**config.mk**
```make
export PLATFORM = asap7
export DESIGN_NAME = id_ex_stage_reg
export DESIGN_NICKNAME = d
export VERILOG_FILES = /design/src/rtl/pipe_pkg.sv /design/src/rtl/fwd_sel_unit.sv /design/src/rtl/mux2_1_64.sv /design/src/rtl/id_ex_stage_reg.sv
export SDC_FILE = /design/constraint.sdc
export NUM_CORES = 1
export LEC_CHECK = 0
export ABC_CLOCK_PERIOD_IN_PS = 610
export BUFFER_PORTS_ARGS = -buffer_cell BUFx3_ASAP7_75t_R
export CAP_MARGIN = 20
export CORE_MARGIN = 1.2
export CORE_UTILIZATION = 57
export CORNER = BC
export DETAILED_ROUTE_END_ITERATION = 10
export PLACE_DENSITY_LB_ADDON = 0.1
export SLEW_MARGIN = 20
export SYNTH_ARGS = -nofsm -noshare
export SYNTH_HDL_FRONTEND = slang
export SYNTH_HIERARCHICAL = 1
export SYNTH_MINIMUM_KEEP_SIZE = 0
export SYNTH_SLANG_ARGS = --single-unit
export TNS_END_PERCENT = 10
```
**constraint.sdc**
```tcl
# times in ps, capacitances in fF
create_clock -name clk -period 610 [get_ports clk]
set_clock_uncertainty 15 [all_clocks]
set_input_delay 122 -clock clk [delete_from_list [all_inputs] [get_ports clk]]
set_output_delay 122 -clock clk [all_outputs]
set_load 2 [all_outputs]
```
**src/rtl/pipe_pkg.sv**
```systemverilog
// Shared definitions for the LEGv8 pipeline: zero register number,
// forwarding-select encoding, default control-bundle width and a
// register-match helper used by the bypass and write-through logic.
package pipe_pkg;

    localparam logic [4:0] XZR        = 5'd31;
    localparam int         CTRL_W_DEF = 16;

    typedef enum logic [1:0] {
        FWD_REG   = 2'b00,
        FWD_MEMWB = 2'b01,
        FWD_EXMEM = 2'b10
    } fwd_sel_e;

    // A writing stage matches a source when it writes that register and the
    // register is not XZR (XZR always reads as zero, never bypassed).
    function automatic logic reg_match(input logic       wr,
                                       input logic [4:0] rd,
                                       input logic [4:0] src);
        return wr && (rd == src) && (src != XZR);
    endfunction

endpackage

```
**src/rtl/fwd_sel_unit.sv**
```systemverilog
// Forwarding selector for one ALU operand. EX/MEM has priority over MEM/WB
// because it carries the younger result.
module fwd_sel_unit
    import pipe_pkg::*;
(
    input  logic [4:0] src_i,
    input  logic       exmem_reg_write_i,
    input  logic [4:0] exmem_rd_i,
    input  logic       memwb_reg_write_i,
    input  logic [4:0] memwb_rd_i,
    output fwd_sel_e   sel_o
);

    // Pick the youngest stage producing the source register.
    always_comb begin
        sel_o = FWD_REG;
        if (reg_match(exmem_reg_write_i, exmem_rd_i, src_i)) begin
            sel_o = FWD_EXMEM;
        end else if (reg_match(memwb_reg_write_i, memwb_rd_i, src_i)) begin
            sel_o = FWD_MEMWB;
        end else begin
            sel_o = FWD_REG;
        end
    end

endmodule

```
**src/rtl/mux2_1_64.sv**
```systemverilog
// 64-bit 2:1 multiplexer: sel_i=0 -> a_i, sel_i=1 -> b_i.
module mux2_1_64 (
    input  logic        sel_i,
    input  logic [63:0] a_i,
    input  logic [63:0] b_i,
    output logic [63:0] y_o
);

    assign y_o = sel_i ? b_i : a_i;

endmodule

```
**src/rtl/id_ex_stage_reg.sv**
```systemverilog
// ID/EX pipeline register of the 5-stage LEGv8 core. Latches decoded
// operands/control, detects load-use hazards and drives forwarded ALU
// operands. Optional perf counters enabled by defining ID_EX_PERF_CNT_EN.
module id_ex_stage_reg
    import pipe_pkg::*;
#(
    parameter int CTRL_W = CTRL_W_DEF
) (
    input  logic              clk,
    input  logic              reset,
    input  logic              flush,
    input  logic              hold,
    input  logic              id_valid,
    input  logic [63:0]       id_rd1,
    input  logic [63:0]       id_rd2,
    input  logic [63:0]       id_imm,
    input  logic [4:0]        id_rn,
    input  logic [4:0]        id_rm,
    input  logic [4:0]        id_rd,
    input  logic              id_reg_write,
    input  logic              id_mem_read,
    input  logic [CTRL_W-1:0] id_ctrl,
    input  logic              exmem_reg_write,
    input  logic [4:0]        exmem_rd,
    input  logic [63:0]       exmem_result,
    input  logic              memwb_reg_write,
    input  logic [4:0]        memwb_rd,
    input  logic [63:0]       memwb_result,
    output logic              load_use_stall,
    output logic              ex_valid,
    output logic [63:0]       ex_op_a,
    output logic [63:0]       ex_op_b,
    output logic [63:0]       ex_imm,
    output logic [4:0]        ex_rd,
    output logic              ex_reg_write,
    output logic              ex_mem_read,
    output logic [CTRL_W-1:0] ex_ctrl,
    output logic [1:0]        fwd_a_sel,
    output logic [1:0]        fwd_b_sel,
    output logic [31:0]       bubble_cnt,
    output logic [31:0]       hold_cnt
);

    logic              valid_q, valid_d;
    logic [63:0]       rd1_q, rd1_d, rd2_q, rd2_d, imm_q, imm_d;
    logic [4:0]        rn_q, rn_d, rm_q, rm_d, rd_q, rd_d;
    logic              reg_write_q, reg_write_d, mem_read_q, mem_read_d;
    logic [CTRL_W-1:0] ctrl_q, ctrl_d;
    fwd_sel_e          sel_a_s, sel_b_s;
    logic [63:0]       mid_a_s, mid_b_s;

    // Load-use hazard: the load in EX cannot bypass to the consumer in ID.
    always_comb begin
        load_use_stall = id_valid && valid_q && mem_read_q && (rd_q != XZR) &&
                         ((rd_q == id_rn) || (rd_q == id_rm));
    end

    // Next-state selection: reset > flush > hold > load-use bubble > load.
    always_comb begin
        valid_d     = valid_q;
        rd1_d       = rd1_q;
        rd2_d       = rd2_q;
        imm_d       = imm_q;
        rn_d        = rn_q;
        rm_d        = rm_q;
        rd_d        = rd_q;
        reg_write_d = reg_write_q;
        mem_read_d  = mem_read_q;
        ctrl_d      = ctrl_q;
        if (reset || flush || (!hold && load_use_stall)) begin
            valid_d     = 1'b0;
            rd1_d       = 64'd0;
            rd2_d       = 64'd0;
            imm_d       = 64'd0;
            rn_d        = 5'd0;
            rm_d        = 5'd0;
            rd_d        = 5'd0;
            reg_write_d = 1'b0;
            mem_read_d  = 1'b0;
            ctrl_d      = '0;
        end else if (hold) begin
            // Frozen, but keep the value retiring from MEM/WB during the freeze.
            if (reg_match(memwb_reg_write, memwb_rd, rn_q)) begin
                rd1_d = memwb_result;
            end else begin
                rd1_d = rd1_q;
            end
            if (reg_match(memwb_reg_write, memwb_rd, rm_q)) begin
                rd2_d = memwb_result;
            end else begin
                rd2_d = rd2_q;
            end
        end else begin
            valid_d     = id_valid;
            imm_d       = id_imm;
            rn_d        = id_rn;
            rm_d        = id_rm;
            rd_d        = id_rd;
            reg_write_d = id_reg_write;
            mem_read_d  = id_mem_read;
            ctrl_d      = id_ctrl;
            // Register-file write-through for a same-cycle MEM/WB write.
            rd1_d = reg_match(memwb_reg_write, memwb_rd, id_rn) ? memwb_result : id_rd1;
            rd2_d = reg_match(memwb_reg_write, memwb_rd, id_rm) ? memwb_result : id_rd2;
        end
    end

    // Pipeline register state update.
    always_ff @(posedge clk) begin
        valid_q     <= valid_d;
        rd1_q       <= rd1_d;
        rd2_q       <= rd2_d;
        imm_q       <= imm_d;
        rn_q        <= rn_d;
        rm_q        <= rm_d;
        rd_q        <= rd_d;
        reg_write_q <= reg_write_d;
        mem_read_q  <= mem_read_d;
        ctrl_q      <= ctrl_d;
    end

    fwd_sel_unit u_fwd_a (
        .src_i(rn_q), .exmem_reg_write_i(exmem_reg_write), .exmem_rd_i(exmem_rd),
        .memwb_reg_write_i(memwb_reg_write), .memwb_rd_i(memwb_rd), .sel_o(sel_a_s)
    );
    fwd_sel_unit u_fwd_b (
        .src_i(rm_q), .exmem_reg_write_i(exmem_reg_write), .exmem_rd_i(exmem_rd),
        .memwb_reg_write_i(memwb_reg_write), .memwb_rd_i(memwb_rd), .sel_o(sel_b_s)
    );

    mux2_1_64 u_mux_a_wb (.sel_i(sel_a_s == FWD_MEMWB), .a_i(rd1_q),   .b_i(memwb_result), .y_o(mid_a_s));
    mux2_1_64 u_mux_a_ex (.sel_i(sel_a_s == FWD_EXMEM), .a_i(mid_a_s), .b_i(exmem_result), .y_o(ex_op_a));
    mux2_1_64 u_mux_b_wb (.sel_i(sel_b_s == FWD_MEMWB), .a_i(rd2_q),   .b_i(memwb_result), .y_o(mid_b_s));
    mux2_1_64 u_mux_b_ex (.sel_i(sel_b_s == FWD_EXMEM), .a_i(mid_b_s), .b_i(exmem_result), .y_o(ex_op_b));

    assign fwd_a_sel    = sel_a_s;
    assign fwd_b_sel    = sel_b_s;
    assign ex_valid     = valid_q;
    assign ex_imm       = imm_q;
    assign ex_rd        = rd_q;
    assign ex_reg_write = reg_write_q;
    assign ex_mem_read  = mem_read_q;
    assign ex_ctrl      = ctrl_q;

`ifdef ID_EX_PERF_CNT_EN
    logic [31:0] bubble_cnt_q, bubble_cnt_d, hold_cnt_q, hold_cnt_d;
    logic        bubble_evt_s, hold_evt_s;

    // Saturating counts of loaded bubbles and hold cycles.
    always_comb begin
        bubble_evt_s = flush || (!hold && load_use_stall);
        hold_evt_s   = hold && !flush;
        if (reset) begin
            bubble_cnt_d = 32'd0;
            hold_cnt_d   = 32'd0;
        end else begin
            bubble_cnt_d = (bubble_evt_s && (bubble_cnt_q != 32'hFFFF_FFFF)) ? bubble_cnt_q + 32'd1 : bubble_cnt_q;
            hold_cnt_d   = (hold_evt_s && (hold_cnt_q != 32'hFFFF_FFFF)) ? hold_cnt_q + 32'd1 : hold_cnt_q;
        end
    end

    // Counter state update.
    always_ff @(posedge clk) begin
        bubble_cnt_q <= bubble_cnt_d;
        hold_cnt_q   <= hold_cnt_d;
    end

    assign bubble_cnt = bubble_cnt_q;
    assign hold_cnt   = hold_cnt_q;
`else
    assign bubble_cnt = 32'd0;
    assign hold_cnt   = 32'd0;
`endif

endmodule

```
# Word-level counts from Yosys, hierarchy flattened
# Cells that the tools add are included.
[totals] register_bits=226 in_bits=370 output_inout_bits=285 elab_cells=64
[op_classes] eq_ne=19 n_mux=14 n_reduce_logical=21
[ops] cell="two-way mux 64 bit" count=10
[ops] cell="== test 5 bit" count=8
[ops] cell="!= test 5 bit (second input constant)" count=5
[ops] cell="logical AND 1 bit" count=17
[ops] cell="== test 2 x 1 -> 1 bit (second input constant)" count=2
[ops] cell="== test 2 bit (second input constant)" count=2
[ops] cell="two-way mux 2 bit" count=2
[ops] cell="!= test 2 x 1 -> 1 bit (second input constant)" count=2
[ops] cell="logical OR 1 bit" count=3
[ops] cell="two-way mux 1 bit" count=2
[ops] cell="logical NOT 1 bit" count=1

# Depth between registers and ports, before layout
# Gate-level depths: netlist (run 1).
[depth] depth_word=8 mapped_depth=11 ltp_nobuf=9

# By module
# The synthesis (run 1) kept the hierarchy.
[by_module_without_submodules] mod="id_ex_stage_reg" n_inst=1 cells_per_inst=1620 area_per_inst_um2=194.774
[by_module_without_submodules] mod="mux2_1_64" n_inst=4 cells_per_inst=142 area_per_inst_um2=13.589
[by_module_without_submodules] mod="fwd_sel_unit" n_inst=2 cells_per_inst=18 area_per_inst_um2=2.508

# Worst setup path after synthesis (run 1)
# OpenSTA, ideal clock, no wires.
[synth_path] path_kind="input port to output port" startpoint="input port exmem_rd[0]" endpoint="output port ex_op_a[10]" arrival_ps=299.4 t_required_ps=473.0 slack_ps=173.6 cell_stages=9 path_cell_list="XNOR2x2 -> AND4x1 -> AOI211x1 -> AND2x2 -> BUFx6f -> BUFx6f -> AND2x2 -> AO21x2 -> AO21x2"
[synth_via] elab_chain_len=7 elab_cells_between_ends=8
[synth_rtl] element="start: declaration" line="id_ex_stage_reg.sv:24" text="input logic [4:0] exmem_rd,"
[synth_rtl] element="== test 5 bit" line="pipe_pkg.sv:20" text="return wr && (rd == src) && (src != XZR);"
[synth_rtl] element="logical AND 1 bit (2 in a row)" line="pipe_pkg.sv:20"
[synth_rtl] element="two-way mux 2 bit" line="fwd_sel_unit.sv:17" text="if (reg_match(exmem_reg_write_i, exmem_rd_i, src_i)) begin"
[synth_rtl] element="named net fwd_a_sel[0]" line="id_ex_stage_reg.sv:38" text="output logic [1:0] fwd_a_sel,"
[synth_rtl] element="== test 2 x 1 -> 1 bit" line="id_ex_stage_reg.sv:131" text="mux2_1_64 u_mux_a_wb (.sel_i(sel_a_s == FWD_MEMWB), .a_i(rd1_q), .b_i(memwb_result), .y_o(mid_a_s));"
[synth_rtl] element="two-way mux 64 bit" line="mux2_1_64.sv:9" text="assign y_o = sel_i ? b_i : a_i;"
[synth_rtl] element="named net mid_a_s[10]" line="id_ex_stage_reg.sv:50" text="logic [63:0] mid_a_s, mid_b_s;"
[synth_rtl] element="two-way mux 64 bit" line="mux2_1_64.sv:9"
[synth_rtl] element="end: declaration" line="id_ex_stage_reg.sv:31" text="output logic [63:0] ex_op_a,"
# The timed path passes the listed nets, and every way through them passes these cells.

# Worst setup path in the final report (run 1)
[layout_path] startpoint="register rm_q[1]" endpoint="output port ex_op_b[60]"
[layout_via] elab_chain_len=8 elab_cells_between_ends=13
[layout_rtl] element="start: declaration" line="id_ex_stage_reg.sv:46" text="logic [4:0] rn_q, rn_d, rm_q, rm_d, rd_q, rd_d;"
[layout_rtl] element="start signal: assignment" line="id_ex_stage_reg.sv:115" text="rm_q <= rm_d;"
[layout_rtl] element="== test 5 bit" line="pipe_pkg.sv:20"
[layout_rtl] element="logical AND 1 bit (2 in a row)" line="pipe_pkg.sv:20"
[layout_rtl] element="two-way mux 1 bit" line="fwd_sel_unit.sv:19" text="end else if (reg_match(memwb_reg_write_i, memwb_rd_i, src_i)) begin"
[layout_rtl] element="two-way mux 2 bit *" line="fwd_sel_unit.sv:17"
[layout_rtl] element="== test 2 x 1 -> 1 bit *" line="id_ex_stage_reg.sv:133" text="mux2_1_64 u_mux_b_wb (.sel_i(sel_b_s == FWD_MEMWB), .a_i(rd2_q), .b_i(memwb_result), .y_o(mid_b_s));"
[layout_rtl] element="two-way mux 64 bit *" line="mux2_1_64.sv:9"
[layout_rtl] element="named net mid_b_s[60]" line="id_ex_stage_reg.sv:50"
[layout_rtl] element="two-way mux 64 bit *" line="mux2_1_64.sv:9"
[layout_rtl] element="end: declaration" line="id_ex_stage_reg.sv:32" text="output logic [63:0] ex_op_b,"
# The timed path passes the listed nets; every way through them passes the cells marked *.

==> results.txt, run 1 <==
----------------------------------------------------
[Timing]
  Crit path time final ... 556.7 ps
  Crit share post-route ... 91.26%
  Slew margin rel. ... 13.20%
  Final setup violation count ... 0
  Total negative setup slack ... 0 ps
  Timing-limited maximum frequency ... 1796 MHz
  Transition time at the pin with the least slew margin ... 277.8 ps
  Final hold violation count ... 0
  Setup repair after global routing missed its margin ... false
  Final Max Tran Viols ... 0

[Route]
  Total number of vias ... 22,630
  M3 wire length ... 3366 um
  Total length of routed M4 wires ... 1339 um
  M2 Routed Length ... 2563 um
  DR vias/cell ... 7.967
  Detailed Route WL ... 7862 um
  DR DRC count ... 0
  Residual antenna-violating net count after detailed routing ... 0
  Router iterations before antenna repair ... 4
  Initial DRC count ... 550
  Wire length per cell ... 2.767 um

[Finish]
  Post-layout nets ... 3,042
  Final core utilization ... 68.83%
  Fraction of layout instances using a drive strength above 1 ... 61.56%
  Inserted Diodes ... 0
  Area delta synth->final ... 18.58%
  Number of fill cells in the layout ... 2,457

[Worst setup path]
  Data required time at the worst endpoint ... 473 ps
  Slowest library cell on the worst path ... DFFHQNx1_ASAP7_75t_R
  Worst EP arrival ... 420 ps
  Crit path max fanout ... 64
  Critical path class ... reg -> out
  Endpoint class of the critical path ... output pin
  Bufs and invs on worst path ... 3
  Cell chain of the critical path ... INVx1 > XNOR2x2 > AND4x1 > AOI211x1 > AND2x2 > BUFx3 > AND2x2 > AO21x2 > AO21x2 > BUFx3
  Delay of the slowest cell on the worst path ... 46 ps
  Largest delay contributor family on the critical path ... simple AND/OR/NAND/NOR gates
  Sort of element at the start of the critical path ... register

[Global route]
  Tot GR Track Use ... 16.27%
  Wire length of the first global-routing pass ... 11,630 um
  Gr ovfl total ... 0
  Largest net degree at the start of global routing ... 136
  Vias in the first global route ... 20,740

[Placed design]
  Final Wtd Congestion ... 0.5925
  Post-detail-place hpwl ... 5663 um
  Input/output buffers ... 590

[Synthesis]
  Synthesized area ... 254.1 um2
  Post-synth top area share ... 25.93%
  Async set or reset register ratio after synthesis ... 0%
  Prevailing post-synth register cell ... DFFHQNx1_ASAP7_75t_R
  Post-synthesis instance total ... 2,224
  Most common cell in the synthesized netlist ... AND2x2_ASAP7_75t_R
  List of most frequent post-synthesis cells ... AND2x2_ASAP7_75t_R, INVx1_ASAP7_75t_R, AO21x2_ASAP7_75t_R, DFFHQNx1_ASAP7_75t_R, BUFx2_ASAP7_75t_R
  Dominant cell type by area after synthesis ... DFFHQNx1_ASAP7_75t_R
  Count of different cell masters after synthesis ... 33
  Part of the Yosys area used for sequential elements ... 25.93%
  Yosys reg bits ... 226
  Mean instance size in the synthesized netlist ... 0.1143 um2
  Yosys synthesis warning count ... 38
  Most area-consuming cells after synthesis ... DFFHQNx1_ASAP7_75t_R, AND2x2_ASAP7_75t_R, AO21x2_ASAP7_75t_R, AO32x1_ASAP7_75t_R, BUFx2_ASAP7_75t_R

[Floorplan]
  Height of the chip ... 23.52 um
  Die Width ... 23.52 um
  Placeable core region ... 437.8 um2
  Number of I/O pins ... 655
  Starting utilization of the core area ... 58.05%
  FP Rows ... 77
  Die outline area ... 553.0 um2

[Clock tree]
  CTS-repair resized insts ... 0
  Cts bufs inserted ... 27
  Worst-skew pair later-pin latency ... 75 ps
  Post-CTS Hold Buffers ... 0
  CTS tree ... done
  Buffers from clock root to sink, at most ... 3
  Number of post-CTS setup repair buffers ... 0
  Worst-path clk slew ... 13 ps
  H-tree levels ... 1
  Clk root buf ... BUFx4_ASAP7_75t_R
  Clk sinks ... 226

[Job]
  Count of max-cap constraint violations ... 0

[Pwr]
  Leakage ... 218.2 nW
  VDD IR-drop max ... 2.594 mV
  Power per cell area ... 4977 mW/mm2
  Final Power ... 1.500 mW

[Status]
  Result of the run ... finished clean

[Worst hold path]
  Worst hold path type ... reg -> reg

----------------------------------------------------
[sequential cells by signal, summed over array words and instances, names as in the netlist]
name          cells
ex_ctrl          16
ex_imm           64
ex_mem_read       1
ex_rd             5
ex_reg_write      1
ex_valid          1
rd1_q            64
rd2_q            64
rm_q              5
rn_q              5
[area by class of cell]
class,count,area (um2),area share (%)
clock buffers,43,6.226,2.066
multi-input cells,1433,153.5,50.95
flip-flops and latches,226,65.90,21.87
well taps,154,4.491,1.490
clock inverters,1,0.07290,0.02419
tie cells,64,2.799,0.9289
repair buffers,617,54.98,18.24
inverters,303,13.34,4.427
[where the power goes]
| group | internal (mW) | leakage, nW | switching (mW) |
|---|---|---|---|
| clock network | 0.250 | 5.20 | 0.209 |
| logic | 0.246 | 176 | 0.197 |
| registers | 0.590 | 36.9 | 0.00850 |
| total | 1.09 | 218 | 0.414 |
[placed cells by master, fill, tap and decap left out, types with 5 or more instances in the layout]
master	n
AND2x2_ASAP7_75t_R	369
AND3x1_ASAP7_75t_R	40
AND4x1_ASAP7_75t_R	7
AO21x1_ASAP7_75t_R	18
AO21x2_ASAP7_75t_R	240
AO22x1_ASAP7_75t_R	87
AO32x1_ASAP7_75t_R	144
AOI21x1_ASAP7_75t_R	65
BUFx2_ASAP7_75t_R	6
BUFx3_ASAP7_75t_R	606
BUFx4f_ASAP7_75t_R	9
BUFx6f_ASAP7_75t_R	6
BUFx8_ASAP7_75t_R	24
DFFHQNx1_ASAP7_75t_R	226
INVx1_ASAP7_75t_R	298
NAND2x1_ASAP7_75t_R	28
NOR2x1_ASAP7_75t_R	27
OA211x2_ASAP7_75t_R	96
OA21x2_ASAP7_75t_R	92
OA31x2_ASAP7_75t_R	45
OR2x2_ASAP7_75t_R	98
OR3x1_ASAP7_75t_R	7
OR5x1_ASAP7_75t_R	5
TIELOx1_ASAP7_75t_R	64
XNOR2x2_ASAP7_75t_R	18
XOR2x2_ASAP7_75t_R	26
[routing by layer]
metal  global-route usage [%]  vias up
M7                          0        -
M6                          0        0
M5                      6.977        2
M4                      8.700      491
M3                      29.58     2103
M2                      35.15    11670
M1                          -     8371
[through the flow]
| stage | cells | area [um2] | setup WS [ps] | hold slack (ps) |
|---|---|---|---|---|
| 2_1_floorplan | 2287 | 256.9 | 173.6 | 41.23 |
| 5_1_grt | 2841 | 301.4 | 46.05 | 38.11 |
| 3_5_place_dp | 2794 | 294.3 | 96.86 | 36.28 |
| 6_report | 2841 | 301.4 | 53.28 | 37.18 |
| 4_1_cts | 2838 | 300.6 | 82.26 | 37.24 |
| 3_3_place_gp | 2793 | 294.1 | 100.5 | 36.49 |
[worst min-delay path: stages (launching register included)]
cell and delay, ps:
DFFHQNx1_ASAP7_75t_R 35, INVx1_ASAP7_75t_R 7, OA211x2_ASAP7_75t_R 22
[cells by family (layout without fill, tap and decap cells)]
group                  Yosys count  in the layout  share of synthesized area (%)
XOR/XNOR                        46             46                          2.914
other                            1             64                        0.01721
AND/OR/NAND/NOR                591            591                          20.57
flip-flops                     226            226                          25.93
AO/OA/AOI/OAI                  796            796                          36.92
buffers and inverters          564            964                          13.65
[worst paths after layout]
kind | from | end | slack [ps] | cells past startpoint
min | ex_imm[4]$_SDFFE_PP0N_ | ex_imm[4]$_SDFFE_PP0N_ | 37 | 2
min reg2reg | ex_imm[4]$_SDFFE_PP0N_ | ex_imm[4]$_SDFFE_PP0N_ | 37 | 2
max reg2reg | rn_q[2]$_SDFFE_PP0N_ | rd1_q[15]$_SDFFE_PP0P_ | 271 | 7
max | rm_q[1]$_SDFFE_PP0N_ | ex_op_b[60] | 53 | 10
(Power assumes the default switching activity.)
==> run 2, diff against run 1 <==
Settings changed: GPL_ROUTABILITY_DRIVEN from default to 1, REMOVE_ABC_BUFFERS from default to 1.
==> results.txt, run 2 (same netlist as run 1, synthesis figures left out) <==
----------------------------------------------------
[Global route]
  Wire length of the first global-routing pass ... 11,680 um (was 11,630 um)
  Vias in the first global route ... 20,740 (about the same)
  Largest net degree at the start of global routing ... 150 (was 136)
  Tot GR Track Use ... 16.30% (was 16.27%)
  Gr ovfl total ... 0 (unchanged)

[Route]
  Wire length per cell ... 2.770 um (was 2.767 um)
  Initial DRC count ... 445 (was 550)
  Total number of vias ... 22,730 (was 22,630)
  Router iterations before antenna repair ... 4 (unchanged)
  DR vias/cell ... 7.973 (was 7.967)
  Detailed Route WL ... 7897 um (was 7862 um)
  DR DRC count ... 0 (unchanged)
  Residual antenna-violating net count after detailed routing ... 0 (unchanged)

[Placed design]
  Final Wtd Congestion ... 0.5863 (was 0.5925)
  Post-Place Worst Slack ... 99.18 ps (was 96.86 ps)
  Input/output buffers ... 590 (unchanged)
  Post-detail-place hpwl ... 5545 um (was 5663 um)

[Timing]
  Final setup violation count ... 0 (unchanged)
  Setup repair after global routing missed its margin ... false (unchanged)
  Worst hold margin ... 36.97 ps (was 37.18 ps)
  Crit path time final ... 554.7 ps (was 556.7 ps)
  Timing-limited maximum frequency ... 1803 MHz (was 1796 MHz)
  Transition time at the pin with the least slew margin ... 258.9 ps (was 277.8 ps)
  Worst setup slack after layout ... 55.34 ps (was 53.28 ps)
  Slew margin rel. ... 19.09% (was 13.20%)
  Final Max Tran Viols ... 0 (unchanged)
  Final hold violation count ... 0 (unchanged)
  Crit share post-route ... 90.93% (was 91.26%)

[Floorplan]
  Height of the chip ... 23.52 um (unchanged)
  Placeable core region ... 437.8 um2 (unchanged)
  Die outline area ... 553.0 um2 (unchanged)
  Number of I/O pins ... 655 (unchanged)
  Starting utilization of the core area ... 58.05% (unchanged)
  FP Rows ... 77 (unchanged)
  Die Width ... 23.52 um (unchanged)

[Clock tree]
  Buffers from clock root to sink, at most ... 3 (unchanged)
  Clk sinks ... 226 (unchanged)
  CTS tree ... done (unchanged)
  H-tree levels ... 1 (unchanged)
  Number of post-CTS setup repair buffers ... 0 (unchanged)
  Clk root buf ... BUFx4_ASAP7_75t_R (unchanged)
  Cts bufs inserted ... 28 (was 27)
  Worst-skew pair later-pin latency ... 77 ps (was 75 ps)
  CTS-repair resized insts ... 0 (unchanged)
  Worst-path clk slew ... 13 ps (about the same)
  Post-CTS Hold Buffers ... 0 (unchanged)

[Pwr]
  VDD IR-drop max ... 2.506 mV (was 2.594 mV)
  Relative contribution of the clock network to total power ... 33.5% (was 30.6%)
  Leakage ... 219.9 nW (was 218.2 nW)
  Net switching power ... 0.4241 mW (was 0.4140 mW)
  Seq pwr share ... 38.2% (was 39.9%)
  Sw Ratio ... 27.08% (was 27.60%)
  Final Power ... 1.566 mW (was 1.500 mW)
  Share of power burned in combinational logic ... 28.3% (was 29.5%)
  Power per cell area ... 5169 mW/mm2 (was 4977 mW/mm2)
  Cell-internal power ... 1.142 mW (was 1.086 mW)

[Worst setup path]
  Data required time at the worst endpoint ... 473 ps (about the same)
  Critical path class ... reg -> out (unchanged)
  Worst EP arrival ... 418 ps (was 420 ps)
  Crit path max fanout ... 47 (was 64)
  Endpoint class of the critical path ... output pin (unchanged)
  Sort of element at the start of the critical path ... register (unchanged)

[Finish]
  Final core utilization ... 69.20% (was 68.83%)
  Number of fill cells in the layout ... 2,480 (was 2,457)
  Most common cell after layout, fill and taps aside ... BUFx3_ASAP7_75t_R (unchanged)
  Most frequent cells in the layout ... BUFx3_ASAP7_75t_R, AND2x2_ASAP7_75t_R, INVx1_ASAP7_75t_R (unchanged)
  Area delta synth->final ... 19.22% (was 18.58%)
  Inserted Diodes ... 0 (unchanged)
  Fraction of layout instances using a drive strength above 1 ... 61.70% (was 61.56%)
  Post-layout nets ... 3,045 (was 3,042)

[Job]
  Count of max-cap constraint violations ... 0 (unchanged)

[Worst hold path]
  Worst hold path type ... reg -> reg (unchanged)

[Status]
  Result of the run ... finished clean (unchanged)

----------------------------------------------------
[run 2: changes by cell type in the layout (fill, tap and decap cells not counted), sizes merged]
cell,change
BUF,+11
INV,-1
[run 2: worst paths after layout]
kind / from / end / slack (ps) / cells after the start
max: rn_q[1]$_SDFFE_PP0N_ / ex_op_a[39] / 55 / 10
min: ex_imm[62]$_SDFFE_PP0N_ / ex_imm[62]$_SDFFE_PP0N_ / 37 / 2
max reg2reg: rn_q[2]$_SDFFE_PP0N_ / rd1_q[25]$_SDFFE_PP0P_ / 257 / 7
min reg2reg: ex_imm[62]$_SDFFE_PP0N_ / ex_imm[62]$_SDFFE_PP0N_ / 37 / 2
[run 2: layout make-up]
type	count	area (um2)	area share (%)
Inverter	303	13.34	4.403
Clock buffer	52	7.596	2.507
Tap cell	154	4.491	1.482
Multi-Input combinational cell	1433	153.5	50.67
Sequential cell	226	65.90	21.75
Tie cell	64	2.799	0.9239
Timing Repair Buffer	619	55.33	18.26
[run 2: critical path, cell delays in order, from the launching register on]
cell and delay (ps):
DFFHQNx1_ASAP7_75t_R 44, INVx1_ASAP7_75t_R 22, XNOR2x2_ASAP7_75t_R 26, AND4x1_ASAP7_75t_R 25
AND2x2_ASAP7_75t_R 17, INVx1_ASAP7_75t_R 8, NOR2x1_ASAP7_75t_R 12, INVx2_ASAP7_75t_R 30
BUFx3_ASAP7_75t_R 51, AO21x2_ASAP7_75t_R 27, BUFx3_ASAP7_75t_R 15
[run 2: power groups by stage]
stage	Combinational (mW)	Clock, mW	Sequential (mW)
final	0.443	0.525	0.599
after global routing	0.457	0.543	0.600
after CTS	0.438	0.523	0.599
after detailed placement	0.437	0	0.616
after global placement	0.433	0	0.616
after floorplan	0.296	0	0.615
[run 2: per-stage QoR]
stage / instances / TNS (ps) / area [um2]
floorplan: 2026 / -149574 / 235.5
global placement: 2794 / 0 / 294.2
detailed placement: 2798 / 0 / 295.1
CTS: 2850 / 0 / 302.7
global route: 2851 / 0 / 303.0
finish: 2851 / 0 / 303.0
[run 2: metal layers]
metal / GRT usage, % / wire length (um) / vias to the layer above
M1: - / - / 8383
M2: 34.39 / 2547 / 11790
M3: 30.34 / 3461 / 2084
M4: 7.911 / 1220 / 473
M5: 7.865 / 667 / 0
M6: 0 / 0 / 0
M7: 0 / 0 / -
==> run 3, diff against run 2 <==
==> constraint.sdc (replaced) <==
# times in ps, capacitances in fF
create_clock -name clk -period 610 [get_ports clk]
set_clock_uncertainty 15 [all_clocks]
set_input_delay 61 -clock clk [delete_from_list [all_inputs] [get_ports clk]]
set_output_delay 61 -clock clk [all_outputs]
set_load 2 [all_outputs]
==> results.txt, run 3 (same netlist as run 1, synthesis figures left out) <==
----------------------------------------------------
[Status]
  Result of the run ... finished clean (unchanged)

[Clock tree]
  Worst-skew pair later-pin latency ... 77 ps (about the same)
  Post-CTS Hold Buffers ... 194 (was 0)
  Worst-path clk slew ... 14 ps (was 13 ps)
  Buffers from clock root to sink, at most ... 3 (unchanged)
  CTS-repair resized insts ... 0 (unchanged)
  H-tree levels ... 1 (unchanged)
  Cts bufs inserted ... 29 (was 28)
  CTS tree ... done (unchanged)
  Number of post-CTS setup repair buffers ... 0 (unchanged)
  Clk root buf ... BUFx4_ASAP7_75t_R (unchanged)
  Clk sinks ... 226 (unchanged)

[Route]
  M2 Routed Length ... 2574 um (was 2547 um)
  DR DRC count ... 0 (unchanged)
  Residual antenna-violating net count after detailed routing ... 0 (unchanged)
  Wire length per cell ... 2.679 um (was 2.770 um)
  DR vias/cell ... 7.829 (was 7.973)
  Top Metal Used ... M5 (unchanged)
  Router iterations before antenna repair ... 4 (unchanged)
  Total number of vias ... 23,790 (was 22,730)
  Total length of routed M4 wires ... 1247 um (was 1220 um)
  M3 wire length ... 3680 um (was 3461 um)
  Initial DRC count ... 544 (was 445)
  Detailed Route WL ... 8143 um (was 7897 um)

[Worst hold path]
  Source of the worst hold timing path ... id_imm[51] (was ex_imm[62]$_SDFFE_PP0N_)
  Worst hold path type ... in -> reg (was reg -> reg)

[Timing]
  Total negative setup slack ... 0 ps (unchanged)
  Final hold violation count ... 0 (unchanged)
  Crit share post-route ... 93.72% (was 90.93%)
  Worst setup slack after layout ... 38.29 ps (was 55.34 ps)
  Timing-limited maximum frequency ... 1749 MHz (was 1803 MHz)
  Slew margin rel. ... 23.12% (was 19.09%)
  Final setup violation count ... 0 (unchanged)
  Final Max Tran Viols ... 0 (unchanged)
  Worst hold margin ... 4.517 ps (was 36.97 ps)
  Setup repair after global routing missed its margin ... false (unchanged)
  Transition time at the pin with the least slew margin ... 246.0 ps (was 258.9 ps)
  Crit path time final ... 571.7 ps (was 554.7 ps)

[Pwr]
  Share of power burned in combinational logic ... 29.4% (was 28.3%)
  Sw Ratio ... 27.09% (was 27.08%)
  Cell-internal power ... 1.178 mW (was 1.142 mW)
  Leakage ... 228.2 nW (was 219.9 nW)
  Net switching power ... 0.4379 mW (was 0.4241 mW)
  Seq pwr share ... 37.1% (was 38.2%)
  Power per cell area ... 5104 mW/mm2 (was 5169 mW/mm2)
  VDD IR-drop max ... 2.475 mV (was 2.506 mV)
  Relative contribution of the clock network to total power ... 33.6% (was 33.5%)
  Final Power ... 1.617 mW (was 1.566 mW)

[Placed design]
  Post-Place Worst Slack ... 144.7 ps (was 99.18 ps)
  Final Wtd Congestion ... 0.5904 (was 0.5863)
  Area of placed instances ... 294.1 um2 (was 295.1 um2)
  Post-detail-place hpwl ... 5464 um (was 5545 um)
  Input/output buffers ... 590 (unchanged)
  Placed insts ... 2,791 (was 2,798)

[Worst setup path]
  Worst EP arrival ... 496 ps (was 418 ps)
  Flop-to-flop setup slack ... 270 ps (was 257 ps)
  Startpoint of the lowest-slack register-to-register path ... ex_rd[2]$_SDFFE_PP0N_ (was rn_q[2]$_SDFFE_PP0N_)
  Critical path class ... reg -> out (unchanged)
  Crit path max fanout ... 65 (was 47)
  Launch point of the critical path ... rm_q[1]$_SDFFE_PP0N_ (was rn_q[1]$_SDFFE_PP0N_)
  Data required time at the worst endpoint ... 534 ps (was 473 ps)
  Sort of element at the start of the critical path ... register (unchanged)
  Endpoint class of the critical path ... output pin (unchanged)

[Floorplan]
  Number of I/O pins ... 655 (unchanged)
  Starting utilization of the core area ... 58.05% (unchanged)
  Die outline area ... 553.0 um2 (unchanged)
  Placeable core region ... 437.8 um2 (unchanged)
  Height of the chip ... 23.52 um (unchanged)
  FP Rows ... 77 (unchanged)
  Die Width ... 23.52 um (unchanged)

[Global route]
  Vias in the first global route ... 22,230 (was 20,740)
  Largest net degree at the start of global routing ... 97 (was 150)
  Gr ovfl total ... 0 (unchanged)
  Tot GR Track Use ... 16.78% (was 16.30%)
  Wire length of the first global-routing pass ... 12,060 um (was 11,680 um)

[Job]
  Count of max-cap constraint violations ... 0 (unchanged)

[Finish]
  Final Instance Count excl. Fillers ... 3,039 (was 2,851)
  Final core utilization ... 72.34% (was 69.20%)
  Most common cell after layout, fill and taps aside ... BUFx3_ASAP7_75t_R (unchanged)
  Most frequent cells in the layout ... BUFx3_ASAP7_75t_R, AND2x2_ASAP7_75t_R, INVx1_ASAP7_75t_R (unchanged)
  Post-route design area ... 316.7 um2 (was 303.0 um2)
  Fraction of layout instances using a drive strength above 1 ... 64.19% (was 61.70%)
  Post-layout nets ... 3,235 (was 3,045)
  Number of fill cells in the layout ... 2,445 (was 2,480)
  Inserted Diodes ... 0 (unchanged)
  Area delta synth->final ... 24.63% (was 19.22%)

----------------------------------------------------
-- run 3: final cells by class --
type	count	area, um2	share of cell area (%)
well taps	154	4.491	1.418
flip-flops and latches	226	65.90	20.81
repair buffers	808	68.80	21.72
inverters	303	13.34	4.212
clock inverters	1	0.07290	0.02302
tie cells	64	2.799	0.8838
multi-input cells	1433	153.5	48.48
clock buffers	50	7.786	2.458
-- run 3: power by group through the flow --
| stage | clock, mW | sequential [mW] | combinational [mW] |
|---|---|---|---|
| 5_1_grt | 0.559 | 0.600 | 0.489 |
| 3_3_place_gp | 0 | 0.616 | 0.431 |
| 4_1_cts | 0.541 | 0.599 | 0.467 |
| 6_report | 0.543 | 0.599 | 0.475 |
| 2_1_floorplan | 0 | 0.615 | 0.296 |
| 3_5_place_dp | 0 | 0.616 | 0.436 |
-- run 3: worst max-delay path, cell delays in order, from the launching register on --
cell                  delay (ps)
DFFHQNx1_ASAP7_75t_R          45
INVx1_ASAP7_75t_R             22
XNOR2x2_ASAP7_75t_R           25
AND4x1_ASAP7_75t_R            24
AOI211x1_ASAP7_75t_R          21
NOR2x1_ASAP7_75t_R            11
BUFx3_ASAP7_75t_R             44
INVx2_ASAP7_75t_R             92
AO21x2_ASAP7_75t_R            49
BUFx3_ASAP7_75t_R             15
-- run 3: final timing paths --
kind                            depth (start not counted)                        to
worst max-delay path                                    9               ex_op_b[29]
worst max register to register                          6  ex_ctrl[15]$_SDFFE_PP0N_
worst min register to register                          2   ex_imm[19]$_SDFFE_PP0N_
worst min-delay path                                    3   ex_imm[51]$_SDFFE_PP0N_
-- run 3: layer usage --
metal,vias up,global-route usage (%)
M2,12310,35.58
M4,488,7.075
M1,8762,-
M7,-,0
M6,0,0
M5,0,7.371
M3,2234,32.45
